### src/rtl/pipe_pkg.sv
// rtl/pipe_pkg.sv - shared pipeline-register widths, field offsets and stage states
package pipe_pkg;

    localparam int XLEN         = 32;
    localparam int REG_ADDR_W   = 5;
    localparam int CTRL_FIELD_W = 5;

    // EX/MEM bundle, MSB first: ctrl | addr | wdata | alu | pc4 | waddr
    localparam int EX_MEM_WADDR_OFF = 0;
    localparam int EX_MEM_PC4_OFF   = EX_MEM_WADDR_OFF + REG_ADDR_W;
    localparam int EX_MEM_ALU_OFF   = EX_MEM_PC4_OFF + XLEN;
    localparam int EX_MEM_WDATA_OFF = EX_MEM_ALU_OFF + XLEN;
    localparam int EX_MEM_ADDR_OFF  = EX_MEM_WDATA_OFF + XLEN;
    localparam int EX_MEM_CTRL_OFF  = EX_MEM_ADDR_OFF + XLEN;
    localparam int EX_MEM_W         = EX_MEM_CTRL_OFF + CTRL_FIELD_W;

    // Default bundle widths for the other stage boundaries
    localparam int IF_ID_W  = CTRL_FIELD_W + 2 * XLEN;
    localparam int ID_EX_W  = CTRL_FIELD_W + 4 * XLEN + REG_ADDR_W;
    localparam int MEM_WB_W = CTRL_FIELD_W + 2 * XLEN + REG_ADDR_W;

    // Encoding doubles as the number of entries held
    typedef enum logic [1:0] {
        ST_EMPTY = 2'd0,
        ST_BUSY  = 2'd1,
        ST_FULL  = 2'd2
    } state_t;

    function automatic logic [1:0] state_occupancy(state_t s);
        return s;
    endfunction

endpackage

### src/rtl/pipe_slot.sv
// rtl/pipe_slot.sv - one valid-tagged bundle register with ctrl zeroing on clear
module pipe_slot
    import pipe_pkg::*;
#(
    parameter int DATA_W = EX_MEM_W,
    parameter int CTRL_W = CTRL_FIELD_W
) (
    input  logic              clk,
    input  logic              reset,
    input  logic              load,
    input  logic              clear,
    input  logic [DATA_W-1:0] d,
    output logic              valid,
    output logic [DATA_W-1:0] q
);

    // Clear wins over load; only the ctrl field is zeroed so bubble payload bits hold still
    always_ff @(posedge clk or negedge reset) begin
        if (!reset) begin
            valid <= 1'b0;
            q     <= '0;
        end else if (clear) begin
            valid                 <= 1'b0;
            q[DATA_W-1 -: CTRL_W] <= '0;
        end else if (load) begin
            valid <= 1'b1;
            q     <= d;
        end
    end

endmodule

### src/rtl/pipe_stage_hs.sv
// rtl/pipe_stage_hs.sv - elastic valid/ready pipeline stage with skid, flush and stall counter
module pipe_stage_hs
    import pipe_pkg::*;
#(
    parameter int DATA_W = EX_MEM_W,
    parameter int CTRL_W = CTRL_FIELD_W,
    parameter int SKID   = 1,
    parameter int CNT_W  = 16
) (
    input  logic              clk,
    input  logic              reset,
    input  logic              flush,
    input  logic              in_valid,
    output logic              in_ready,
    input  logic [DATA_W-1:0] in_data,
    output logic              out_valid,
    input  logic              out_ready,
    output logic [DATA_W-1:0] out_data,
    output logic [1:0]        occupancy,
    output logic [CNT_W-1:0]  stall_cnt
);

    localparam logic [CNT_W-1:0] CNT_MAX = '1;

    state_t            state;
    state_t            state_nxt;
    logic              push;
    logic              pop;
    logic              main_load;
    logic              main_clear;
    logic              skid_load;
    logic              skid_clear;
    logic [DATA_W-1:0] main_d;
    logic              main_valid;
    logic [DATA_W-1:0] main_q;
    logic              skid_valid;
    logic [DATA_W-1:0] skid_q;

    // A push offered during flush is dropped; a pop during flush still completes downstream
    assign pop  = main_valid & out_ready;
    assign push = in_valid & in_ready & ~flush;

    pipe_slot #(
        .DATA_W (DATA_W),
        .CTRL_W (CTRL_W)
    ) u_main (
        .clk   (clk),
        .reset (reset),
        .load  (main_load),
        .clear (main_clear),
        .d     (main_d),
        .valid (main_valid),
        .q     (main_q)
    );

    generate
        if (SKID != 0) begin : g_skid
            pipe_slot #(
                .DATA_W (DATA_W),
                .CTRL_W (CTRL_W)
            ) u_skid (
                .clk   (clk),
                .reset (reset),
                .load  (skid_load),
                .clear (skid_clear),
                .d     (in_data),
                .valid (skid_valid),
                .q     (skid_q)
            );
            // Ready comes straight from a flop, breaking the out_ready -> in_ready path
            assign in_ready = ~skid_valid;
        end else begin : g_single
            assign skid_valid = 1'b0;
            assign skid_q     = '0;
            // Single register: accept when empty or when the held entry leaves this cycle
            assign in_ready   = out_ready | ~main_valid;
        end
    endgenerate

    assign out_valid = main_valid;
    assign out_data  = main_q;
    assign occupancy = state_occupancy(state);

    // State register
    always_ff @(posedge clk or negedge reset) begin
        if (!reset) begin
            state <= ST_EMPTY;
        end else begin
            state <= state_nxt;
        end
    end

    // Next-state: occupancy tracking, flush returns to EMPTY unconditionally
    always_comb begin
        state_nxt = state;
        if (flush) begin
            state_nxt = ST_EMPTY;
        end else begin
            case (state)
                ST_EMPTY: if (push) state_nxt = ST_BUSY;
                ST_BUSY: begin
                    if (push && !pop && SKID != 0) state_nxt = ST_FULL;
                    else if (!push && pop)         state_nxt = ST_EMPTY;
                end
                ST_FULL:  if (pop) state_nxt = ST_BUSY;
                default:  state_nxt = ST_EMPTY;
            endcase
        end
    end

    // Slot controls: MAIN always presents the oldest entry, SKID absorbs one overflow
    always_comb begin
        main_load  = 1'b0;
        main_clear = 1'b0;
        skid_load  = 1'b0;
        skid_clear = 1'b0;
        main_d     = in_data;
        if (flush) begin
            main_clear = 1'b1;
            skid_clear = 1'b1;
        end else begin
            case (state)
                ST_EMPTY: main_load = push;
                ST_BUSY: begin
                    if (push && pop) main_load  = 1'b1;
                    else if (push)   skid_load  = 1'b1;
                    else if (pop)    main_clear = 1'b1;
                end
                ST_FULL: begin
                    if (pop) begin
                        main_load  = 1'b1;
                        main_d     = skid_q;
                        skid_clear = 1'b1;
                    end
                end
                default: begin
                    main_clear = 1'b1;
                    skid_clear = 1'b1;
                end
            endcase
        end
    end

    // Saturating count of cycles the downstream refused a presented bundle
    always_ff @(posedge clk or negedge reset) begin
        if (!reset) begin
            stall_cnt <= '0;
        end else if (main_valid && !out_ready && stall_cnt != CNT_MAX) begin
            stall_cnt <= stall_cnt + CNT_W'(1);
        end
    end

endmodule

### config.mk
export PLATFORM = ihp-sg13g2
export DESIGN_NAME = pipe_stage_hs
export DESIGN_NICKNAME = d
export VERILOG_FILES = /design/src/rtl/pipe_pkg.sv /design/src/rtl/pipe_slot.sv /design/src/rtl/pipe_stage_hs.sv
export SDC_FILE = /design/constraint.sdc
export NUM_CORES = 1
export LEC_CHECK = 0
export BUFFER_PORTS_ARGS = -buffer_cell sg13g2_buf_1
export CAP_MARGIN = 20
export CORE_MARGIN = 24
export CORE_UTILIZATION = 45
export DETAILED_ROUTE_END_ITERATION = 6
export PLACE_DENSITY_LB_ADDON = 0.3
export SETUP_SLACK_MARGIN = 0.1
export SYNTH_ARGS = -nofsm -noshare
export SYNTH_HDL_FRONTEND = slang
export SYNTH_SLANG_ARGS = --single-unit
### constraint.sdc
create_clock -name clk -period 1.6 [get_ports clk]
set_clock_uncertainty 0.2 [all_clocks]
set_input_delay 0.16 -clock clk [delete_from_list [all_inputs] [get_ports clk]]
set_output_delay 0.16 -clock clk [all_outputs]
set_load 0.005 [all_outputs]
==> impl_metrics.py, run 1 <==
metrics = {
    "outcome": {
        "status": "completed",
    },
    "yosys": {
        "ys_seq_area_frac": 0.602,
        "synth_nets": 1021,
        "ys.flop_type": "dfrbpq_1",
        "yosysTopAreaCellShare": 0.602,
        "yosys-top-cells-area": "dfrbpq_1 (60%), mux2_1 (31%), buf_8 (3.6%)",
        "avgSynthCellArea_um2": 27.4,
        "syn-cell-area_um2": 24100,
        "yosysWarnings": 1,
        "synthCells": 878,
        "synth_cell_types": 32,
        "yosys_register_bits": 296,
        "yosysTopAreaCell": "dfrbpq_1",
    },
    "global_route": {
        "antenna_found_initial": 0,
        "grt_pass1_wl_mm": 73.5,
        "overflow": 0,
        "grt_pass1_vias": 9705,
        "grt_usage": 0.0817,
        "grt_max_degree": 9,
    },
    "critical_path": {
        "crit_fanout": 7,
        "crit_path_end_kind": "register",
        "cp-start-kind": "register",
        "ff2ff_setup_slack_ns": 0.11,
        "critPathKind": "reg2reg",
        "required_ns": 1.58,
        "crit_arrival_ns": 1.47,
    },
    "routing": {
        "drc": 0,
        "drt_iter0_drc": 292,
        "routedWlPerCell_um": 33.6,
        "vias_per_cell": 5.87,
        "num_vias": 8653,
        "dr.pass1.iters": 4,
        "finalWirelength_mm": 49.5,
        "ant_nets": 0,
    },
    "finish": {
        "layout_commonest_cell": "mux2_1",
        "final_layout_size_suffix_gt1_frac": 0.0942,
        "num-nets-final": 1617,
        "syn2layout_area_growth_pct": 30.5,
        "nFillCells": 2355,
        "layout_common_cells": "mux2_1 (405), buf_1 (384), dfrbpq_1 (294)",
        "n_antenna_cell": 0,
    },
    "sta": {
        "drv_fanout": 0,
        "hold_violations": 0,
        "fmax_ghz": 0.672,
        "slew_violations": 0,
        "rsz0062_at_grt": "yes",
        "tightest_slew_ns": 0.283,
        "setup_violations": 0,
        "finalCritPeriodShare": 0.931,
        "slew_headroom": 0.887,
        "finalSetupTns_ns": 0,
        "layout_min_cycle_time_ns": 1.49,
    },
    "placement": {
        "io_buffers": 300,
        "dp_hpwl_mm": 37.4,
        "place_congestion": 0.579,
    },
    "power": {
        "leakagePower_nw": 1620,
        "p_total_mw": 23.8,
        "cellPowerDensity_nw_per_um2": 758,
        "vdd_drop_max_v": 0.0169,
    },
    "hold_path": {
        "min_path_type": "in2reg",
    },
    "clock_network": {
        "cts.reportedPaths.clkPinSlew_ns": 0.02,
        "cts_root_buffer": "buf_8",
        "cts_sinks": 296,
        "clkLatencyLatePin_ns": 0.31,
        "clk_path_buf_depth": 3,
        "cts-buffers-inserted": 46,
        "cts_tree": "done",
        "h-tree-depth": 3,
    },
    "floorplanning": {
        "nWellTaps": 0,
        "ios": 301,
        "start_util": 0.460,
        "die_h_um": 279,
        "core_area_um2": 52400,
        "die_w_um": 279,
        "rows": 60,
        "die_area_um2": 78000,
    },
    "flow_run": {
        "maxCapViolations": 0,
    },
}
state kept, by name, indices dropped and copies added, names as in the netlist:
name / count
g_skid.u_skid.q: 138
u_main.q: 138
stall_cnt: 16
occupancy: 2
g_skid.u_skid.valid: 1
u_main.valid: 1
per-stage QoR:
step | cell area [um2] | util | cells | setup WS [ns] | hold slack [ns]
after floorplan | 24100 | - | 878 | 0.220 | 0.0556
after global routing | 31400 | 0.600 | 1475 | 0.0556 | 0.106
after detailed placement | 26800 | 0.512 | 1277 | 0.0390 | 0.0937
after global placement | 26800 | 0.512 | 1276 | 0.0647 | 0.0869
after CTS | 31200 | 0.595 | 1467 | 0.0939 | -0.116
final | 31400 | 0.600 | 1475 | 0.111 | 0.0794
synthesized netlist by cell type (5+ instances only):
cell,count
nand2_1,11
nor2_1,13
buf_4,10
xnor2_1,6
o21ai_1,10
dfrbpq_1,296
nor3_1,6
nand2b_1,5
mux2_1,405
buf_2,6
buf_8,37
a22oi_1,7
nand3_1,9
inv_1,17
a21oi_1,13
critical path, stage by stage, from the launching register on:
cell and delay (ns):
dfrbpq_2 0.19, nand2_2 0.07, nor4_2 0.24, buf_8 0.15
buf_4 0.13, buf_8 0.10, mux2_1 0.18, mux2_1 0.12
final cells by class:
| cell class | count | area (um2) | area share |
|---|---|---|---|
| repair buffers | 604 | 6420 | 0.204 |
| clock buffers | 49 | 2030 | 0.0645 |
| multi-input cells | 508 | 8360 | 0.266 |
| flip-flops and latches | 296 | 14500 | 0.462 |
| inverters | 18 | 103 | 0.00329 |
timing repair:
item,CTS,global route
hold endpoints to repair,279,2
hold buffers,141,2
setup buffers,0,6
gates resized for setup,1,32
endpoints found under the setup margin,9,237
pin swaps,0,7
report_power, final:
| group | internal (mW) | switching, mW |
|---|---|---|
| clock | 4.03 | 2.11 |
| combinational | 2.10 | 1.18 |
| sequential | 13.5 | 0.913 |
worst paths after layout:
check / from / endpoint / cells after the start
setup reg to reg: u_main.valid$_DFFE_PN0P_ / u_main.q[130]$_DFFE_PN0P_ / 7
max in group asynchronous: reset / u_main.q[74]$_DFFE_PN0P_ / 6
hold / removal: out_ready / u_main.valid$_DFFE_PN0P_ / 5
hold reg to reg: g_skid.u_skid.q[133]$_DFFE_PN0P_ / g_skid.u_skid.q[133]$_DFFE_PN0P_ / 2
setup / recovery: u_main.valid$_DFFE_PN0P_ / u_main.q[130]$_DFFE_PN0P_ / 7
min in group asynchronous: reset / g_skid.u_skid.q[87]$_DFFE_PN0P_ / 3
cell families (layout without fill, tap and decap cells):
| kind of cell | count (synthesis) | after routing | synth area share |
|---|---|---|---|
| buf+inv | 74 | 671 | 0.0513 |
| flops | 296 | 296 | 0.602 |
| mux | 405 | 405 | 0.305 |
| xor+xnor | 8 | 8 | 0.00482 |
| simple gates | 63 | 63 | 0.0237 |
| compound gates | 32 | 32 | 0.0129 |
metal layers:
metal   routed length [um]  vias up  part of all wire  GRT usage
Metal1                   -     4578                 -          -
Metal2               24800     3967              0.50      0.186
Metal3               24000      108              0.49      0.144
Metal4                 650        0             0.013   0.000829
Metal5                   0        -                 0          0
Power figures use the tool's default switching activity.
==> inputs of run 2 (changes only) <==
BUFFER_PORTS_ARGS = -buffer_cell sg13g2_buf_4   (was -buffer_cell sg13g2_buf_1)
PLACE_DENSITY = 0.75   (was not set)
PLACE_DENSITY_LB_ADDON = not set   (was 0.3)
==> run 2 against run 1 <==
  * Register-to-register slack improved by 0.03 ns
  * Final cell count decreased by 0.54%
  * Global-route usage increased by 0.47 points
  * Critical path type unchanged
==> impl_metrics.py, run 2 (synthesis results as in run 1) <==
metrics = {
    "finish": {
        "final_layout_size_suffix_gt1_frac": 0.303,
        "n_antenna_cell": 0,
        "fin_util": 0.642,
        "syn2layout_area_growth_pct": 39.6,
        "layout_common_cells": "mux2_1 (405), buf_4 (319), dfrbpq_1 (293)",
        "num-nets-final": 1609,
        "top_regs": "g_skid.u_skid.q (138), u_main.q (138), stall_cnt (16)",
        "layout_commonest_cell": "mux2_1",
    },
    "global_route": {
        "overflow": 0,
        "grt_max_degree": 9,
        "grt_usage": 0.0864,
        "antenna_found_initial": 0,
        "grt_pass1_vias": 9858,
        "grt_pass1_wl_mm": 77.2,
    },
    "floorplanning": {
        "die_h_um": 279,
        "die_area_um2": 78000,
        "nWellTaps": 0,
        "ios": 301,
        "core_area_um2": 52400,
        "start_util": 0.460,
        "rows": 60,
        "die_w_um": 279,
    },
    "routing": {
        "wl_metal4_um": 404,
        "wl_metal3_mm": 24.8,
        "ant_nets": 0,
        "finalWirelength_mm": 51.9,
        "dr.pass1.iters": 4,
        "drc": 0,
        "wl_metal2_mm": 26.7,
        "num_vias": 8630,
        "drt_iter0_drc": 371,
        "routedWlPerCell_um": 35.4,
        "vias_per_cell": 5.88,
    },
    "critical_path": {
        "cp-start-kind": "register",
        "required_ns": 1.58,
        "crit_path_end_kind": "register",
        "critPathKind": "reg2reg",
        "crit_fanout": 8,
        "crit_arrival_ns": 1.44,
    },
    "power": {
        "p_sw_frac": 0.177,
        "cellPowerDensity_nw_per_um2": 738,
        "comb_power_share": 0.168,
        "leakagePower_nw": 1550,
        "p_total_mw": 24.8,
        "vdd_drop_max_v": 0.00842,
        "p_clk_frac": 0.248,
        "p_sw_mw": 4.39,
        "internal-power_mw": 20.4,
        "p_seq_frac": 0.584,
    },
    "placement": {
        "place_congestion": 0.583,
        "io_buffers": 300,
        "dp_hpwl_mm": 38.5,
    },
    "sta": {
        "layout_min_cycle_time_ns": 1.46,
        "tightest_slew_ns": 0.293,
        "hold_violations": 0,
        "finalSetupTns_ns": 0,
        "setup_violations": 0,
        "finalCritPeriodShare": 0.913,
        "rsz0062_at_grt": "yes",
        "slew_violations": 0,
        "drv_fanout": 0,
        "slew_headroom": 0.883,
        "fmax_ghz": 0.684,
    },
    "clock_network": {
        "clkLatencyLatePin_ns": 0.30,
        "cts.reportedPaths.clkPinSlew_ns": 0.03,
        "cts_tree": "done",
        "h-tree-depth": 3,
        "cts-buffers-inserted": 46,
        "cts_sinks": 296,
        "clk_path_buf_depth": 3,
        "cts_root_buffer": "buf_8",
    },
    "flow_run": {
        "maxCapViolations": 0,
    },
    "outcome": {
        "status": "completed",
    },
    "hold_path": {
        "min_path_type": "in2async",
    },
}
==> run 2: worst max-delay path: stages, from the launching register on <==
cell and delay, ns:
dfrbpq_2 0.20, and2_1 0.14, a22oi_1 0.12, a21oi_2 0.14, buf_8 0.12, buf_4 0.13, buf_8 0.10, mux2_1 0.17
==> run 2: power by group through the flow <==
stage                     Clock [mW]  Sequential [mW]  Combinational (mW)
after floorplan                    0             14.2                1.82
after global placement             0             14.5                3.84
after detailed placement           0             14.5                3.92
after CTS                       6.20             14.5                4.17
after global routing            6.49             14.7                4.49
final                           6.15             14.5                4.17
==> run 2: final timing paths <==
path | from | endpoint | slack [ns] | cells past startpoint
worst max register to register | u_main.valid$_DFFE_PN0P_ | u_main.q[108]$_DFFE_PN0P_ | 0.14 | 7
min in group clk | flush | g_skid.u_skid.q[135]$_DFFE_PN0P_ | 0.04 | 4
max in group asynchronous | reset | stall_cnt[14]$_DFFE_PN0P_ | 0.61 | 5
worst min-delay path | reset | u_main.q[111]$_DFFE_PN0P_ | 0.04 | 2
worst max-delay path | u_main.valid$_DFFE_PN0P_ | u_main.q[108]$_DFFE_PN0P_ | 0.14 | 7
worst min register to register | stall_cnt[12]$_DFFE_PN0P_ | stall_cnt[12]$_DFFE_PN0P_ | 0.09 | 1
==> run 2: stage by stage <==
| stage | cells | hold slack (ns) | area, um2 | worst slack [ns] |
|---|---|---|---|---|
| after detailed placement | 1267 | 0.0923 | 29000 | 0.0281 |
| after CTS | 1460 | 0.0155 | 33400 | 0.112 |
| after global routing | 1467 | 0.0197 | 33600 | 0.0706 |
| after global placement | 1266 | 0.0869 | 29000 | 0.0563 |
| final | 1467 | 0.0372 | 33600 | 0.139 |
| after floorplan | 878 | 0.0556 | 24100 | 0.220 |
==> run 2: what timing repair did <==
| action | in CTS | in global routing |
|---|---|---|
| pin swaps | 3 | 5 |
| setup buffers | 2 | 7 |
| hold buffers | 142 | 0 |
| setup endpoints to repair | 89 | 185 |
| hold endpoints to repair | 283 | 0 |
| gates resized for setup | 8 | 21 |
==> run 2: area by class of cell <==
cell class	count	area [um2]
clock buffers	49	2030
fillers	2205	18700
inverters	18	103
multi-input cells	508	8360
flip-flops and latches	296	14500
repair buffers	596	8630
==> run 2: layer usage <==
| metal | vias to the layer above | part of all wire | GRT usage |
|---|---|---|---|
| Metal1 | 4565 | - | - |
| Metal3 | 66 | 0.48 | 0.148 |
| Metal2 | 3999 | 0.51 | 0.202 |
| Metal4 | 0 | 0.0078 | 0.000497 |
| Metal5 | - | 0 | 0 |
==> inputs of run 3 (changes only) <==
CORE_UTILIZATION = 54   (was 45)
PLACE_DENSITY = 0.87   (was 0.75)
==> run 3 against run 2 <==
  * Register-to-register slack got worse by 0.05 ns
  * Sequential cell count stayed put
  * Power increased by 1.7%
  * Via count grew 12%
  * Largest power group unchanged
==> impl_metrics.py, run 3 (synthesis results as in run 1) <==
metrics = {
    "routing": {
        "vias_per_cell": 6.51,
        "drc": 0,
        "routedWlPerCell_um": 40.7,
        "ant_nets": 0,
        "drt_iter0_drc": 649,
        "finalWirelength_mm": 60.3,
        "num_vias": 9639,
        "dr.pass1.iters": 4,
    },
    "placement": {
        "post-place-ws_ns": -0.112,
        "place_congestion": 0.573,
        "dp_cells": 1277,
        "dp_hpwl_mm": 39.0,
        "placed_cell_area_um2": 28900,
        "io_buffers": 300,
    },
    "power": {
        "vdd_drop_max_v": 0.0121,
        "comb_power_share": 0.173,
        "internal-power_mw": 20.4,
        "leakagePower_nw": 1050,
        "p_clk_frac": 0.247,
        "p_total_mw": 25.2,
        "p_sw_mw": 4.80,
        "p_sw_frac": 0.190,
        "p_seq_frac": 0.581,
        "cellPowerDensity_nw_per_um2": 748,
    },
    "critical_path": {
        "required_ns": 1.58,
        "critPathKind": "reg2reg",
        "rr_worst_depth": 9,
        "ff2ff_setup_slack_ns": 0.09,
        "r2r-end": "u_main.q[135]$_DFFE_PN0P_",
        "r2r_start": "u_main.valid$_DFFE_PN0P_",
        "critPathSlowestCell": "dfrbpq_2",
        "crit_fanout": 6,
        "crit_arrival_ns": 1.49,
        "max_stage_delay_ns": 0.20,
        "crit_path_end_kind": "register",
        "crit_path_cell_trace": "nand2_2 -> nor4_2 -> buf_2 -> buf_8 -> buf_8 -> buf_8 -> mux2_1 -> a22oi_1 -> inv_1",
        "cp-start-kind": "register",
        "cp_common_cell": "buf_8",
    },
    "floorplanning": {
        "die_h_um": 259,
        "die_w_um": 259,
        "start_util": 0.550,
        "rows": 55,
        "die_area_um2": 67200,
        "core_area_um2": 43800,
        "ios": 301,
        "nWellTaps": 0,
    },
    "clock_network": {
        "cts-buffers-inserted": 46,
        "cts_tree": "done",
        "cts.reportedPaths.clkPinSlew_ns": 0.03,
        "clk_path_buf_depth": 3,
        "clkLatencyLatePin_ns": 0.30,
        "h-tree-depth": 3,
        "cts_root_buffer": "buf_8",
        "cts_sinks": 296,
    },
    "finish": {
        "fin_cells": 1481,
        "num-nets-final": 1623,
        "layout_common_cells": "mux2_1 (405), buf_4 (322), dfrbpq_1 (292)",
        "postLayoutCellArea_um2": 33700,
        "syn2layout_area_growth_pct": 40.0,
        "top_regs": "g_skid.u_skid.q (138), u_main.q (138), stall_cnt (16)",
        "final_layout_size_suffix_gt1_frac": 0.308,
        "layout_commonest_cell": "mux2_1",
        "n_antenna_cell": 0,
        "nFillCells": 1346,
    },
    "sta": {
        "slew_violations": 0,
        "worst_slack_ns": 0.0850,
        "rsz0062_at_grt": "yes",
        "layout_min_cycle_time_ns": 1.51,
        "finalSetupTns_ns": 0,
        "setup_violations": 0,
        "slew_headroom": 0.833,
        "fmax_ghz": 0.660,
        "hold_violations": 0,
        "drv_fanout": 0,
        "tightest_slew_ns": 0.420,
        "finalCritPeriodShare": 0.947,
    },
    "global_route": {
        "grt_max_degree": 9,
        "grt_pass1_wl_mm": 86.4,
        "grt_pass1_vias": 10200,
        "antenna_found_initial": 0,
        "grt_usage": 0.115,
        "overflow": 0,
    },
    "outcome": {
        "status": "completed",
    },
    "flow_run": {
        "maxCapViolations": 0,
    },
    "hold_path": {
        "min_path_type": "in2async",
    },
}
run 3: cell types whose count changed in the layout (fill, tap and decap cells not counted), sizes merged:
cell	delta
buf	+12
dlygate4sd3	+2
run 3: cell type report:
type | instances | area, um2 | area share
flip-flops and latches | 296 | 14500 | 0.430
inverters | 18 | 103 | 0.00307
repair buffers | 610 | 8700 | 0.258
multi-input cells | 508 | 8380 | 0.248
clock buffers | 49 | 2030 | 0.0601
run 3: critical path, delay by kind of cell (launching register included):
| kind | cells | cell delay, ns |
|---|---|---|
| compound gates | 1 | 0.13 |
| mux | 1 | 0.16 |
| simple gates | 2 | 0.24 |
| flops | 1 | 0.20 |
| buf+inv | 5 | 0.44 |
run 3: power groups by stage:
stage / registers [mW] / clock network, mW / logic, mW
6_report: 14.6 / 6.22 / 4.35
3_3_place_gp: 14.5 / 0 / 3.78
2_1_floorplan: 14.2 / 0 / 1.82
5_1_grt: 14.8 / 6.48 / 4.63
4_1_cts: 14.5 / 6.16 / 4.20
3_5_place_dp: 14.5 / 0 / 3.89
run 3: metrics by stage:
step	hold WS [ns]	utilization
4_1_cts	0.0231	0.761
5_1_grt	0.0368	0.770
3_3_place_gp	0.0849	0.659
6_report	0.0541	0.770
2_1_floorplan	0.0556	-
3_5_place_dp	0.0911	0.659
run 3: worst max path at each step:
| stage | start | slack (ns) | to |
|---|---|---|---|
| floorplan | occupancy[1]$_DFFE_PN0P_ | 0.22 | u_main.q[100]$_DFFE_PN0P_ |
| detailed placement | occupancy[1]$_DFFE_PN0P_ | -0.11 | u_main.q[121]$_DFFE_PN0P_ |
| CTS | u_main.valid$_DFFE_PN0P_ | 0.1 | u_main.q[101]$_DFFE_PN0P_ |
| finish | u_main.valid$_DFFE_PN0P_ | 0.09 | u_main.q[135]$_DFFE_PN0P_ |
| global route | u_main.valid$_DFFE_PN0P_ | 0.04 | stall_cnt[13]$_DFFE_PN0P_ |
| global placement | out_ready | 0.08 | g_skid.u_skid.q[25]$_DFFE_PN0P_ |
run 3: layer usage:
metal	routed length (um)	global-route usage
Metal2	33500	0.305
Metal3	24900	0.165
Metal4	1990	0.00425
Metal5	0	0
run 3: timing repair:
action / 4_1_cts / 5_1_grt
pin swaps: 2 / 8
setup buffers: 4 / 7
endpoints found under the hold margin: 280 / 0
hold buffers: 144 / 0
gates resized for setup: 14 / 51
endpoints found under the setup margin: 110 / 210
